$ cat config.mk
export PLATFORM = asap7
export DESIGN_NAME = snn_input_loader
export DESIGN_NICKNAME = d
export VERILOG_FILES = /design/src/rtl/snn_pkg.sv /design/src/rtl/snn_input_loader_bit_unpacker.sv /design/src/rtl/snn_input_loader.sv
export SDC_FILE = /design/constraint.sdc
export NUM_CORES = 1
export LEC_CHECK = 0
export ABC_CLOCK_PERIOD_IN_PS = 810
export BUFFER_PORTS_ARGS = -buffer_cell BUFx4_ASAP7_75t_R
export CAP_MARGIN = 40
export CORE_MARGIN = 0.75
export CORE_UTILIZATION = 58
export CORNER = WC
export DETAILED_ROUTE_END_ITERATION = 8
export PLACE_DENSITY = 0.82
export SYNTH_ARGS = -nofsm -noshare
export SYNTH_HDL_FRONTEND = slang
export SYNTH_HIERARCHICAL = 1
export SYNTH_MINIMUM_KEEP_SIZE = 0
export SYNTH_SLANG_ARGS = --single-unit
export TNS_END_PERCENT = 50
$ cat constraint.sdc
# times in ps, capacitances in fF
create_clock -name clk -period 810 [get_ports clk]
set_clock_uncertainty 20 [all_clocks]
set_input_delay 40.5 -clock clk [delete_from_list [all_inputs] [get_ports clk]]
set_output_delay 40.5 -clock clk [all_outputs]
set_load 0.5 [all_outputs]
$ cat src/rtl/snn_pkg.sv
// Shared types and constants for the SNN input loader.
// SNN_ASCII_OUT_EN selects ASCII formatting of the result byte.
package snn_pkg;

   localparam int         NUM_PIXELS_DEFAULT = 784;
   localparam int         BYTES_PER_IMAGE    = NUM_PIXELS_DEFAULT / 8;
   localparam logic [7:0] ASCII_ZERO         = 8'h30;
   localparam logic [7:0] ASCII_QMARK        = 8'h3F;

   typedef enum logic [2:0] {
      IDLE,
      UNPACK,
      KICK,
      WAIT_DONE,
      SEND
   } loader_state_t;

   function automatic logic [7:0] format_result(input logic [3:0] r);
`ifdef SNN_ASCII_OUT_EN
      format_result = (r > 4'd9) ? ASCII_QMARK : (ASCII_ZERO + {4'h0, r});
`else
      format_result = {4'h0, r};
`endif
   endfunction

endpackage

$ cat src/rtl/snn_input_loader_bit_unpacker.sv
// Serialises one byte LSB-first over 8 cycles; busy doubles as the RAM write strobe.
module bit_unpacker (
   input  logic       clk,
   input  logic       rst_n,
   input  logic       load,
   input  logic [7:0] load_data,
   output logic       busy,
   output logic       bit_out,
   output logic       last_bit
);
   logic [7:0] shift_q;
   logic [7:0] shift_d;
   logic [2:0] bit_cnt_q;
   logic       busy_q;

   genvar gi;
   generate
      for (gi = 0; gi < 7; gi++) begin : g_shift
         assign shift_d[gi] = shift_q[gi+1];
      end
   endgenerate
   assign shift_d[7] = 1'b0;

   // A load on the last bit restarts the sequence with no gap cycle.
   always_ff @(posedge clk or negedge rst_n) begin
      if (!rst_n) begin
         shift_q   <= 8'h00;
         bit_cnt_q <= 3'd0;
         busy_q    <= 1'b0;
      end else if (load) begin
         shift_q   <= load_data;
         bit_cnt_q <= 3'd0;
         busy_q    <= 1'b1;
      end else if (busy_q) begin
         shift_q   <= shift_d;
         bit_cnt_q <= bit_cnt_q + 3'd1;
         if (bit_cnt_q == 3'd7) busy_q <= 1'b0;
      end
   end

   assign busy     = busy_q;
   assign bit_out  = shift_q[0];
   assign last_bit = busy_q && (bit_cnt_q == 3'd7);

endmodule

$ cat src/rtl/snn_input_loader.sv
// Loads a packed image into the SNN input RAM, kicks the core and returns its result.
// Define SNN_ASCII_OUT_EN to send the result as an ASCII digit.
module snn_input_loader
   import snn_pkg::*;
#(
   parameter int NUM_PIXELS = 784,
   parameter int ADDR_WIDTH = 10
) (
   input  logic                  clk,
   input  logic                  rst_n,
   input  logic                  rx_rdy,
   input  logic [7:0]            rx_data,
   output logic [ADDR_WIDTH-1:0] ram_addr,
   output logic                  ram_data,
   output logic                  ram_we,
   output logic                  start,
   input  logic                  done,
   input  logic [3:0]            digit,
   input  logic                  tx_busy,
   output logic                  tx_start,
   output logic [7:0]            tx_data,
   output logic                  overrun
);
   loader_state_t         state_q;
   logic [ADDR_WIDTH-1:0] pix_cnt_q;
   logic [7:0]            buf_q;
   logic                  buf_full_q;
   logic [3:0]            result_q;
   logic                  start_q;
   logic                  tx_start_q;
   logic [7:0]            tx_data_q;
   logic                  overrun_q;

   logic       up_load;
   logic [7:0] up_data;
   logic       up_busy;
   logic       up_bit;
   logic       up_last;
   logic       frame_end;

   assign frame_end = up_last && (pix_cnt_q == ADDR_WIDTH'(NUM_PIXELS - 1));

   // The holding buffer always takes priority over a fresh byte.
   always_comb begin
      up_load = 1'b0;
      up_data = rx_data;
      case (state_q)
         IDLE: begin
            if (buf_full_q) begin
               up_load = 1'b1;
               up_data = buf_q;
            end else if (rx_rdy) begin
               up_load = 1'b1;
            end
         end
         UNPACK: begin
            if (up_last && !frame_end && buf_full_q) begin
               up_load = 1'b1;
               up_data = buf_q;
            end
         end
         default: ;
      endcase
   end

   bit_unpacker u_unpacker (
      .clk       (clk),
      .rst_n     (rst_n),
      .load      (up_load),
      .load_data (up_data),
      .busy      (up_busy),
      .bit_out   (up_bit),
      .last_bit  (up_last)
   );

   always_ff @(posedge clk or negedge rst_n) begin
      if (!rst_n) begin
         state_q    <= IDLE;
         pix_cnt_q  <= '0;
         buf_q      <= 8'h00;
         buf_full_q <= 1'b0;
         result_q   <= 4'h0;
         start_q    <= 1'b0;
         tx_start_q <= 1'b0;
         tx_data_q  <= 8'h00;
         overrun_q  <= 1'b0;
      end else begin
         start_q    <= 1'b0;
         tx_start_q <= 1'b0;
         if (up_busy) pix_cnt_q <= pix_cnt_q + ADDR_WIDTH'(1);
         case (state_q)
            IDLE: begin
               if (buf_full_q) begin
                  buf_full_q <= rx_rdy;
                  if (rx_rdy) buf_q <= rx_data;
                  state_q <= UNPACK;
               end else if (rx_rdy) begin
                  if (pix_cnt_q == '0) overrun_q <= 1'b0;
                  state_q <= UNPACK;
               end
            end
            UNPACK: begin
               if (up_load) buf_full_q <= 1'b0;
               if (rx_rdy) begin
                  if (buf_full_q) begin
                     overrun_q <= 1'b1;
                  end else begin
                     buf_q      <= rx_data;
                     buf_full_q <= 1'b1;
                  end
               end
               if (frame_end) begin
                  start_q <= 1'b1;
                  state_q <= KICK;
               end else if (up_last && !buf_full_q) begin
                  state_q <= IDLE;
               end
            end
            KICK: begin
               if (rx_rdy) overrun_q <= 1'b1;
               pix_cnt_q <= '0;
               state_q   <= WAIT_DONE;
            end
            WAIT_DONE: begin
               if (rx_rdy) overrun_q <= 1'b1;
               if (done) begin
                  result_q <= digit;
                  // Idle transmitter: skip SEND so the reply leaves one cycle after done.
                  if (!tx_busy) begin
                     tx_start_q <= 1'b1;
                     tx_data_q  <= format_result(digit);
                     state_q    <= IDLE;
                  end else begin
                     state_q <= SEND;
                  end
               end
            end
            SEND: begin
               if (rx_rdy) overrun_q <= 1'b1;
               if (!tx_busy) begin
                  tx_start_q <= 1'b1;
                  tx_data_q  <= format_result(result_q);
                  state_q    <= IDLE;
               end
            end
            default: state_q <= IDLE;
         endcase
      end
   end

   assign ram_addr = pix_cnt_q;
   assign ram_data = up_bit;
   assign ram_we   = up_busy;
   assign start    = start_q;
   assign tx_start = tx_start_q;
   assign tx_data  = tx_data_q;
   assign overrun  = overrun_q;

endmodule
==> qor.yml, run 1 <==
sta:
  setup_viol: 0
  layout_min_cycle_time_ps: 603
  rsz0062_at_grt: "false"
  fmax_mhz: 1660
  slew_viol_final: 0
  slew_headroom_pct: 59.2
  fin_setup_tns_ps: 0
  tightestPinTransition_ps: 131
  fin_crit_sh_pct: 74.5
  hold_viol_final: 0
power:
  power_per_cell_area_nw_per_um2: 5040
  total_power_uw: 226
  cellLeakagePower_uw: 0.439
  vdd_ir_drop_max_mv: 1.45
logic_synthesis:
  synth.top_cells.by_count: "DFFASRHQNx1, INVx1, AO21x1, NAND2x1, NOR2x1"
  synth_area_leaders: "DFFASRHQNx1, AO21x1, NAND2x1"
  synthDistinctLibCells: 37
  yosysWarningCount: 33
  synth_area_leader_cell: "DFFASRHQNx1"
  synthArstFlopShare_pct: 100
  ys_seq_area_share_pct: 46.3
  syn_area_per_cell_um2: 0.137
  synth_top_area_share_pct: 46.3
  synth_flop_cell: "DFFASRHQNx1"
  yosysMostFrequentCell: "DFFASRHQNx1"
  netlist_instances: 269
  syn_area_um2: 36.8
  ys_seq_elements: 45
clock_network:
  htreeDepth: 2
  worstSkewPairLatency_ps: 83
  numCtsBuffers: 5
  cts_setup_buffers: 0
  cts.sinks: 45
  cts_hold_buf: 30
  clk_pin_slew_ps: 65
  root_buffer: "BUFx2"
  cts_tree: "built"
  clockBufferDepth: 2
setup_path:
  crit_buf_inv: 2
  cp-end-kind: "flip-flop"
  start_kind: "flip-flop"
  arrival_ps: 639
  crit_slowest_cell: "DFFASRHQNx1"
  max_stage_delay_ps: 129
  path_delay_family: "simple AND/OR/NAND/NOR gates"
  crit_start: "u_unpacker/bit_cnt_q[0]"
  worstPathMaxFanout: 11
  worstPathRequired_ps: 846
  cpMostUsedCell: "OA211x2"
  worstSetupPathType: "flip-flop to flip-flop"
  r2r-start: "u_unpacker/bit_cnt_q[0]"
  crit_chain: "OR3x1 -> NOR2x1 -> INVx1 -> OR5x2 -> AND3x1 -> OA211x2 -> INVx4 -> OA211x2 -> AO21x2"
route:
  drtIter0Drc: 29
  via_per_inst: 6.12
  ant_nets: 0
  wirelength_um: 625
  num_vias: 2602
  dr.pass1.iters: 3
  drc: 0
  wire_per_inst_um: 1.47
run_status:
  status: "complete, no violations"
floorplan:
  start_util_pct: 59.3
  io_pins: 40
  std_cell_rows: 29
  die_y_um: 9.47
  fp.dieArea_um2: 89.6
  die_width_um: 9.47
  coreArea_um2: 62.2
placement:
  dp_hpwl_um: 436
  gp_congestion: 0.563
  placedCellCount: 388
  io_buffers: 35
cells_and_area:
  final_cells: 425
  area.growth.synth_to_final_pct: 21.9
  fin_nets: 384
  diodes: 0
  drive_above_1_share_pct: 34.9
grt:
  grt_pass1_vias: 2510
  grt_pass1_wl_mm: 1.06
  grt_overflow: 0
  grt_max_degree: 46
  grtUsageTotal_pct: 9.26
run:
  max_cap_violations: 0
worst_hold_path:
  hp-class: "primary input to asynchronous set/reset pin"
final cells by class:
class / count / area, um2
multi-input combinational: 160 / 15.6
sequential: 45 / 17.1
inverter: 40 / 1.82
fill: 315 / 17.3
tie: 49 / 2.14
timing repair buffer: 66 / 5.90
clock inverter: 1 / 0.0729
clock buffer: 6 / 0.569
tap: 58 / 1.69
routing by layer:
| layer | GRT usage [%] | wire length, um | share of wire [%] | vias to the layer above |
|---|---|---|---|---|
| M7 | 0 | 0 | 0 | - |
| M6 | 0 | 0 | 0 | 0 |
| M4 | 2.69 | 57 | 9.1 | 35 |
| M3 | 19.0 | 319 | 51 | 162 |
| M1 | - | - | - | 1008 |
| M5 | 3.15 | 27 | 4.3 | 0 |
| M2 | 20.6 | 221 | 35 | 1397 |
worst paths after layout:
check                                   endpoint  slack [ps]  cells after the start
setup / recovery           u_unpacker/shift_q[6]         207                      9
hold / removal                          buf_q[1]           8                      4
setup reg to reg           u_unpacker/shift_q[6]         207                      9
hold reg to reg                          overrun          82                      2
max in group asynchronous            result_q[3]         716                      4
min in group clk                      state_q[0]          11                      4
layout by cell type, fill, tap and decap left out, drive strengths merged, types with 2 or more instances in the layout:
| cell | instances |
|---|---|
| TIELO | 4 |
| TIEHI | 45 |
| DFFASRHQN | 45 |
| XNOR2 | 3 |
| NAND2 | 24 |
| AND3 | 12 |
| OR5 | 2 |
| OA21 | 16 |
| OA211 | 11 |
| INV | 41 |
| AO21 | 34 |
| OAI21 | 3 |
| AND4 | 3 |
| AND2 | 6 |
| OR4 | 2 |
| AO22 | 2 |
| BUF | 72 |
| OR2 | 6 |
| NOR2 | 21 |
| OR3 | 9 |
| XOR2 | 2 |
where the power goes:
part           internal (uW)  leakage (uW)  switching (uW)
registers               73.4         0.108            18.7
clock network           9.48        0.0100            16.1
logic                   63.0         0.321            44.9
total                    146         0.439            79.7
state kept, by name (all words and copies together) (netlist names):
signal                cells
buf_full_q                1
buf_q                     8
overrun                   1
ram_addr                 10
result_q                  4
start                     1
state_q                   3
tx_data                   4
tx_start                  1
u_unpacker/bit_cnt_q      3
u_unpacker/busy           1
u_unpacker/shift_q        8
worst min-delay path, stage by stage:
cell and delay, ps:
BUFx2 19, BUFx2 23, BUFx4 31, BUFx6f 54
through the flow:
| stage | hold WS [ps] | instance area [um2] | worst slack, ps | util (%) |
|---|---|---|---|---|
| after floorplan | -7.75 | 38.8 | 203 | - |
| after global placement | 63.1 | 42.0 | 229 | 67.5 |
| after detailed placement | 63.4 | 42.0 | 220 | 67.5 |
| after CTS | 8.44 | 44.9 | 209 | 72.2 |
| after global routing | 5.03 | 44.9 | 191 | 72.2 |
| final | 7.90 | 44.9 | 207 | 72.2 |
kinds of logic (layout without fill, tap and decap cells):
logic type | Yosys count | after routing | synth area share, %
and+or+nand+nor | 87 | 87 | 21.6
AOI/OAI and AO/OA | 68 | 68 | 18.5
buffers and inverters | 61 | 113 | 10.9
DFF | 45 | 45 | 46.3
xor gates and xnor gates | 5 | 5 | 2.26
other | 3 | 49 | 0.356
(Power assumes the default switching activity.)
==> inputs of run 2 (changes only) <==
--- a/config.mk
+++ b/config.mk
@@ -5,14 +5,14 @@
 export SDC_FILE = /design/constraint.sdc
 export NUM_CORES = 1
 export LEC_CHECK = 0
-export ABC_CLOCK_PERIOD_IN_PS = 810
+export ABC_CLOCK_PERIOD_IN_PS = 549
 export BUFFER_PORTS_ARGS = -buffer_cell BUFx4_ASAP7_75t_R
 export CAP_MARGIN = 40
 export CORE_MARGIN = 0.75
-export CORE_UTILIZATION = 58
+export CORE_UTILIZATION = 52
 export CORNER = WC
 export DETAILED_ROUTE_END_ITERATION = 8
-export PLACE_DENSITY = 0.82
+export PLACE_DENSITY = 0.78
 export SYNTH_ARGS = -nofsm -noshare
 export SYNTH_HDL_FRONTEND = slang
 export SYNTH_HIERARCHICAL = 1
==> constraint.sdc (replaced) <==
# times in ps, capacitances in fF
create_clock -name clk -period 549 [get_ports clk]
set_clock_uncertainty 20 [all_clocks]
set_input_delay 27.45 -clock clk [delete_from_list [all_inputs] [get_ports clk]]
set_output_delay 27.45 -clock clk [all_outputs]
set_load 0.5 [all_outputs]
==> run 2 against run 1 <==
  * Die area increased by 9.7%
  * Sequential power increased by 40%
  * Non-clock buffer count increased by 18
  * Final area increased by 2.9%
  * Cell count increased by 4.5%
  * Critical endpoint is now u_unpacker/shift_q[3]
  * Highest routed layer unchanged
==> qor.yml, run 2 (same netlist as run 1, synthesis figures left out) <==
run_status:
  status: "complete, no violations"
power:
  power_per_cell_area_nw_per_um2: 7430  # +48%
  vdd_ir_drop_max_mv: 1.94  # +34%
  cellLeakagePower_uw: 0.460  # +4.8%
  total_power_uw: 343  # +52%
clock_network:
  worstSkewPairLatency_ps: 82  # about the same
  clockBufferDepth: 2  # unchanged
  cts.sinks: 45  # unchanged
  numCtsBuffers: 5  # unchanged
  cts_tree: "built"
  root_buffer: "BUFx2"
  htreeDepth: 2  # unchanged
  clk_pin_slew_ps: 56  # -9 ps
setup_path:
  crit_chain: "OR3x1 -> NOR2x1 -> INVx1 -> OR5x2 -> AND3x1 -> OA211x2 -> INVx5 -> OA211x2 -> AO21x2"
  max_stage_delay_ps: 103  # -26 ps
  start_kind: "flip-flop"
  arrival_ps: 569  # -70 ps
  worstSetupPathType: "flip-flop to flip-flop"
  crit_buf_inv: 2  # unchanged
  crit_slowest_cell: "DFFASRHQNx1"
  cp-end-kind: "flip-flop"
  reg2reg_depth: 9  # unchanged
  path_delay_family: "simple AND/OR/NAND/NOR gates"
  worstPathRequired_ps: 586  # -260 ps
  worstPathMaxFanout: 11  # unchanged
  timing.critical_path.depth: 9  # unchanged
  cpMostUsedCell: "OA211x2"
floorplan:
  start_util_pct: 54.3  # -4.9 points
  std_cell_rows: 30  # +3.4%
  fp.dieArea_um2: 98.3  # +9.7%
  die_width_um: 9.92  # +4.7%
  coreArea_um2: 67.8  # +9.1%
  die_y_um: 9.92  # +4.7%
  io_pins: 40  # unchanged
cells_and_area:
  final_common_cell: "BUFx2"
  final_area_um2: 46.2  # +2.9%
  fillers: 364  # +16%
  fin_nets: 402  # +4.7%
  largest_reg_flops: 10  # unchanged
  drive_above_1_share_pct: 37.8  # +2.9 points
  diodes: 0  # unchanged
  area.growth.synth_to_final_pct: 25.4
  layout_common_cells: "BUFx2, DFFASRHQNx1, TIEHIx1"
  utilization_pct: 68.1  # -4.1 points
route:
  dr.pass1.iters: 4  # +1
  wire_per_inst_um: 1.41  # -3.8%
  drc: 0  # unchanged
  wirelength_um: 628  # +0.48%
  drtIter0Drc: 47  # +62%
  via_per_inst: 6.10  # -0.31%
  num_vias: 2710  # +4.2%
  ant_nets: 0  # unchanged
sta:
  worst_slack_ps: 17.6  # -189 ps
  slew_viol_final: 0  # unchanged
  rsz0062_at_grt: "false"
  whs_ps: 5.62  # -2.29 ps
  tightestPinTransition_ps: 128  # -2.47 ps
  hold_viol_final: 0  # unchanged
  setup_viol: 0  # unchanged
  layout_min_cycle_time_ps: 531  # -71.7 ps
  slew_headroom_pct: 59.9  # +0.77 points
  fmax_mhz: 1880  # +13%
  fin_crit_sh_pct: 96.8  # +22 points
run:
  max_cap_violations: 0  # unchanged
worst_hold_path:
  hp-class: "primary input to flip-flop"
  hold_depth: 4
grt:
  grtUsageTotal_pct: 8.19  # -1.1 points
  grt_max_degree: 46  # unchanged
  grt_overflow: 0  # unchanged
  grt_pass1_vias: 2485  # -1.0%
  grt_pass1_wl_mm: 1.07  # +0.57%
placement:
  placed_cell_area_um2: 42.9  # +2.3%
  post-place-ws_ps: 14.8  # -205 ps
  gp_congestion: 0.555  # -1.4%
  dp_hpwl_um: 441  # +1.3%
  io_buffers: 35  # unchanged
==> run 2: per-layer routing <==
layer,GRT usage [%],up-vias,routed length [um]
M3,17.6,118,332
M1,-,1044,-
M5,2.29,0,23
M7,0,-,0
M2,17.9,1511,232
M4,2.03,37,39
M6,0,0,0
==> run 2: where the power goes <==
part           internal [uW]  switching (uW)
clock network           13.3            22.1
logic                    102            76.4
registers                108            20.8
==> run 2: stage by stage <==
stage                     instances  setup TNS [ps]
final                           444               0
after global routing            444               0
after CTS                       440               0
after detailed placement        402               0
after global placement          402               0
after floorplan                 315            -441
==> run 2: timing repair <==
item,CTS,global route
setup endpoints to repair,0,8
setup buffers,0,4
hold endpoints to repair,70,0
hold buffers,32,0
==> run 2: cell type report <==
class	count	area (um2)	area share, %
timing repair buffer	84	7.22	15.6
sequential	45	17.1	36.9
tap	60	1.75	3.79
tie	49	2.14	4.64
inverter	40	1.84	3.98
clock buffer	6	0.569	1.23
multi-input combinational	160	15.6	33.8
==> run 2: final timing paths <==
check	end	from	slack (ps)
max	u_unpacker/shift_q[3]	u_unpacker/busy	18
min	state_q[2]	tx_busy	6
max reg2reg	u_unpacker/shift_q[3]	u_unpacker/busy	18
min reg2reg	result_q[2]	result_q[2]	85
max in group asynchronous	u_unpacker/shift_q[7]	rst_n	442
min in group asynchronous	buf_full_q	rst_n	22
==> run 2: worst reg2reg max path: stages, from the launching register on <==
cell and delay (ps):
DFFASRHQNx1 103, OR3x1 61, NOR2x1 34, INVx1 24
OR5x2 85, AND3x1 34, OA211x2 60, INVx5 22
OA211x2 43, AO21x2 25
==> inputs of run 3 (changes only) <==
--- a/config.mk
+++ b/config.mk
@@ -8,7 +8,7 @@
 export ABC_CLOCK_PERIOD_IN_PS = 549
 export BUFFER_PORTS_ARGS = -buffer_cell BUFx4_ASAP7_75t_R
 export CAP_MARGIN = 40
-export CORE_MARGIN = 0.75
+export CORE_MARGIN = 0.5
 export CORE_UTILIZATION = 52
 export CORNER = WC
 export DETAILED_ROUTE_END_ITERATION = 8
==> run 3 against run 2 <==
  * Non-clock buffer count grew 2
  * Setup slack worse by 4.9 ps
  * Via count fell by 0.81%
  * Sequential power hardly changed
  * First-iteration DRC count shrank 36%
  * Fmax is 0.92% lower
  * Critical path type unchanged
  * Utilization fell by 1.9 points
  * Final area increased by 0.44%
  * Total power about the same
==> qor.yml, run 3 (same netlist as run 1, synthesis figures left out) <==
clock_network:
  clk_pin_slew_ps: 57  # about the same
  root_buffer: "BUFx2"
  worstSkewPairLatency_ps: 81  # about the same
  numCtsBuffers: 5  # unchanged
  cts_tree: "built"
  cts.sinks: 45  # unchanged
  clockBufferDepth: 2  # unchanged
  htreeDepth: 2  # unchanged
grt:
  grtUsageTotal_pct: 9.27  # +1.1 points
  grt_pass1_wl_mm: 1.05  # -1.3%
  grt_max_degree: 46  # unchanged
  grt_pass1_vias: 2475  # -0.40%
  grt_overflow: 0  # unchanged
cells_and_area:
  largest_reg_flops: 10  # unchanged
  drive_above_1_share_pct: 38.1  # +0.32 points
  final_area_um2: 46.4  # +0.44%
  fin_nets: 404  # +0.50%
  final_cells: 448  # +0.90%
  area.growth.synth_to_final_pct: 26.0
  diodes: 0  # unchanged
  layout_common_cells: "BUFx2, DFFASRHQNx1, TIEHIx1"
  final_common_cell: "BUFx2"
power:
  cellLeakagePower_uw: 0.463  # +0.50%
  p_comb_share_pct: 52.1  # about the same
  swShare_pct: 34.7  # -0.070 points
  intPower_uw: 224  # +0.14%
  pwr-share-clk_pct: 10.2  # about the same
  p_sw_uw: 119  # -0.17%
  vdd_ir_drop_max_mv: 1.73  # -11%
  power_per_cell_area_nw_per_um2: 7400  # -0.41%
  total_power_uw: 343  # about the same
  seq_power_share_pct: 37.7  # about the same
setup_path:
  timing.critical_path.depth: 9  # unchanged
  arrival_ps: 572  # +3 ps
  crit_buf_inv: 2  # unchanged
  cp-end-kind: "flip-flop"
  worstPathMaxFanout: 11  # unchanged
  worstPathRequired_ps: 585  # -2 ps
  crit_slowest_cell: "DFFASRHQNx1"
  cpMostUsedCell: "OA211x2"
  start_kind: "flip-flop"
  max_stage_delay_ps: 104  # about the same
  reg2reg_depth: 9  # unchanged
  path_delay_family: "simple AND/OR/NAND/NOR gates"
  worstSetupPathType: "flip-flop to flip-flop"
  crit_chain: "OR3x1 -> NOR2x1 -> INVx1 -> OR5x2 -> AND3x1 -> OA211x2 -> INVx5 -> OA211x2 -> AO21x2"
route:
  via_per_inst: 6.00  # -1.7%
  wire_per_inst_um: 1.39  # -1.8%
  wirelength_um: 622  # -0.96%
  drc: 0  # unchanged
  ant_nets: 0  # unchanged
  drtIter0Drc: 30  # -36%
  dr.pass1.iters: 3  # -1
  num_vias: 2688  # -0.81%
worst_hold_path:
  hold_depth: 5  # +1
  hp-class: "primary input to flip-flop"
floorplan:
  std_cell_rows: 31  # +3.3%
  fp.dieArea_um2: 88.6  # -9.8%
  coreArea_um2: 70.1  # +3.3%
  start_util_pct: 52.6  # -1.8 points
  io_pins: 40  # unchanged
  die_width_um: 9.42  # -5.0%
  die_y_um: 9.42  # -5.0%
sta:
  hold_viol_final: 0  # unchanged
  fmax_mhz: 1860  # -0.92%
  slew_headroom_pct: 60.0  # +0.10 points
  fin_crit_sh_pct: 97.7  # +0.90 points
  layout_min_cycle_time_ps: 536  # +4.92 ps
  tightestPinTransition_ps: 128  # -0.323 ps
  slew_viol_final: 0  # unchanged
  worst_slack_ps: 12.7  # -4.92 ps
  setup_viol: 0  # unchanged
run:
  max_cap_violations: 0  # unchanged
run_status:
  status: "complete, no violations"
placement:
  placedCellCount: 404  # +0.50%
  io_buffers: 35  # unchanged
  post-place-ws_ps: 14.0  # -0.816 ps
  gp_congestion: 0.537  # -3.4%
  placed_cell_area_um2: 43.0  # +0.14%
  dp_hpwl_um: 431  # -2.3%
-- run 3: through the flow --
| stage | TNS [ps] | hold slack [ps] | util [%] |
|---|---|---|---|
| 2_1_floorplan | -441 | -20.8 | - |
| 3_3_place_gp | 0 | 49.4 | 61.4 |
| 3_5_place_dp | 0 | 50.3 | 61.4 |
| 4_1_cts | 0 | 1.82 | 65.5 |
| 5_1_grt | -0.386 | 0.347 | 66.2 |
| 6_report | 0 | 5.20 | 66.2 |
-- run 3: repair_timing --
item                                    CTS  global route
endpoints found under the setup margin    0             8
hold endpoints to repair                 69             2
hold buffers                             31             2
setup buffers                             0             5
-- run 3: path summary, 6_finish.rpt --
check / startpoint / endpoint / slack (ps)
max: u_unpacker/busy / u_unpacker/shift_q[6] / 13
min: rx_data[1] / buf_q[1] / 5
max reg2reg: u_unpacker/busy / u_unpacker/shift_q[6] / 13
min reg2reg: tx_data[0] / tx_data[0] / 85
max in group asynchronous: rst_n / buf_q[3] / 439
min in group asynchronous: rst_n / ram_addr[4] / 23
-- run 3: layer usage --
| layer | track usage (%) | vias up | wire (um) |
|---|---|---|---|
| M7 | 0 | - | 0 |
| M6 | 0 | 0 | 0 |
| M5 | 3.11 | 0 | 22 |
| M4 | 2.34 | 38 | 38 |
| M3 | 19.3 | 134 | 331 |
| M2 | 20.4 | 1468 | 229 |
| M1 | - | 1048 | - |
-- run 3: layout make-up --
class,instances,area (um2)
Clock buffer,6,0.569
Inverter,40,1.84
Timing Repair Buffer,86,7.36
Sequential cell,45,17.1
Tap cell,62,1.81
Multi-Input combinational cell,160,15.6
Tie cell,49,2.14
Fill cell,386,23.7
-- run 3: power by group through the flow --
| stage | registers [uW] | logic [uW] | clock network (uW) |
|---|---|---|---|
| after CTS | 129 | 175 | 35.6 |
| final | 129 | 179 | 35.2 |
| after global placement | 131 | 169 | 0 |
| after global routing | 131 | 187 | 37.6 |
| after floorplan | 133 | 148 | 0 |
| after detailed placement | 131 | 172 | 0 |
-- run 3: worst register-to-register path, delay by kind of cell, from the launching register on --
kind	cells	stage delay, ps
AND/OR/NAND/NOR	4	215
AO/OA/AOI/OAI	3	127
flip-flops	1	104
buffers and inverters	2	45
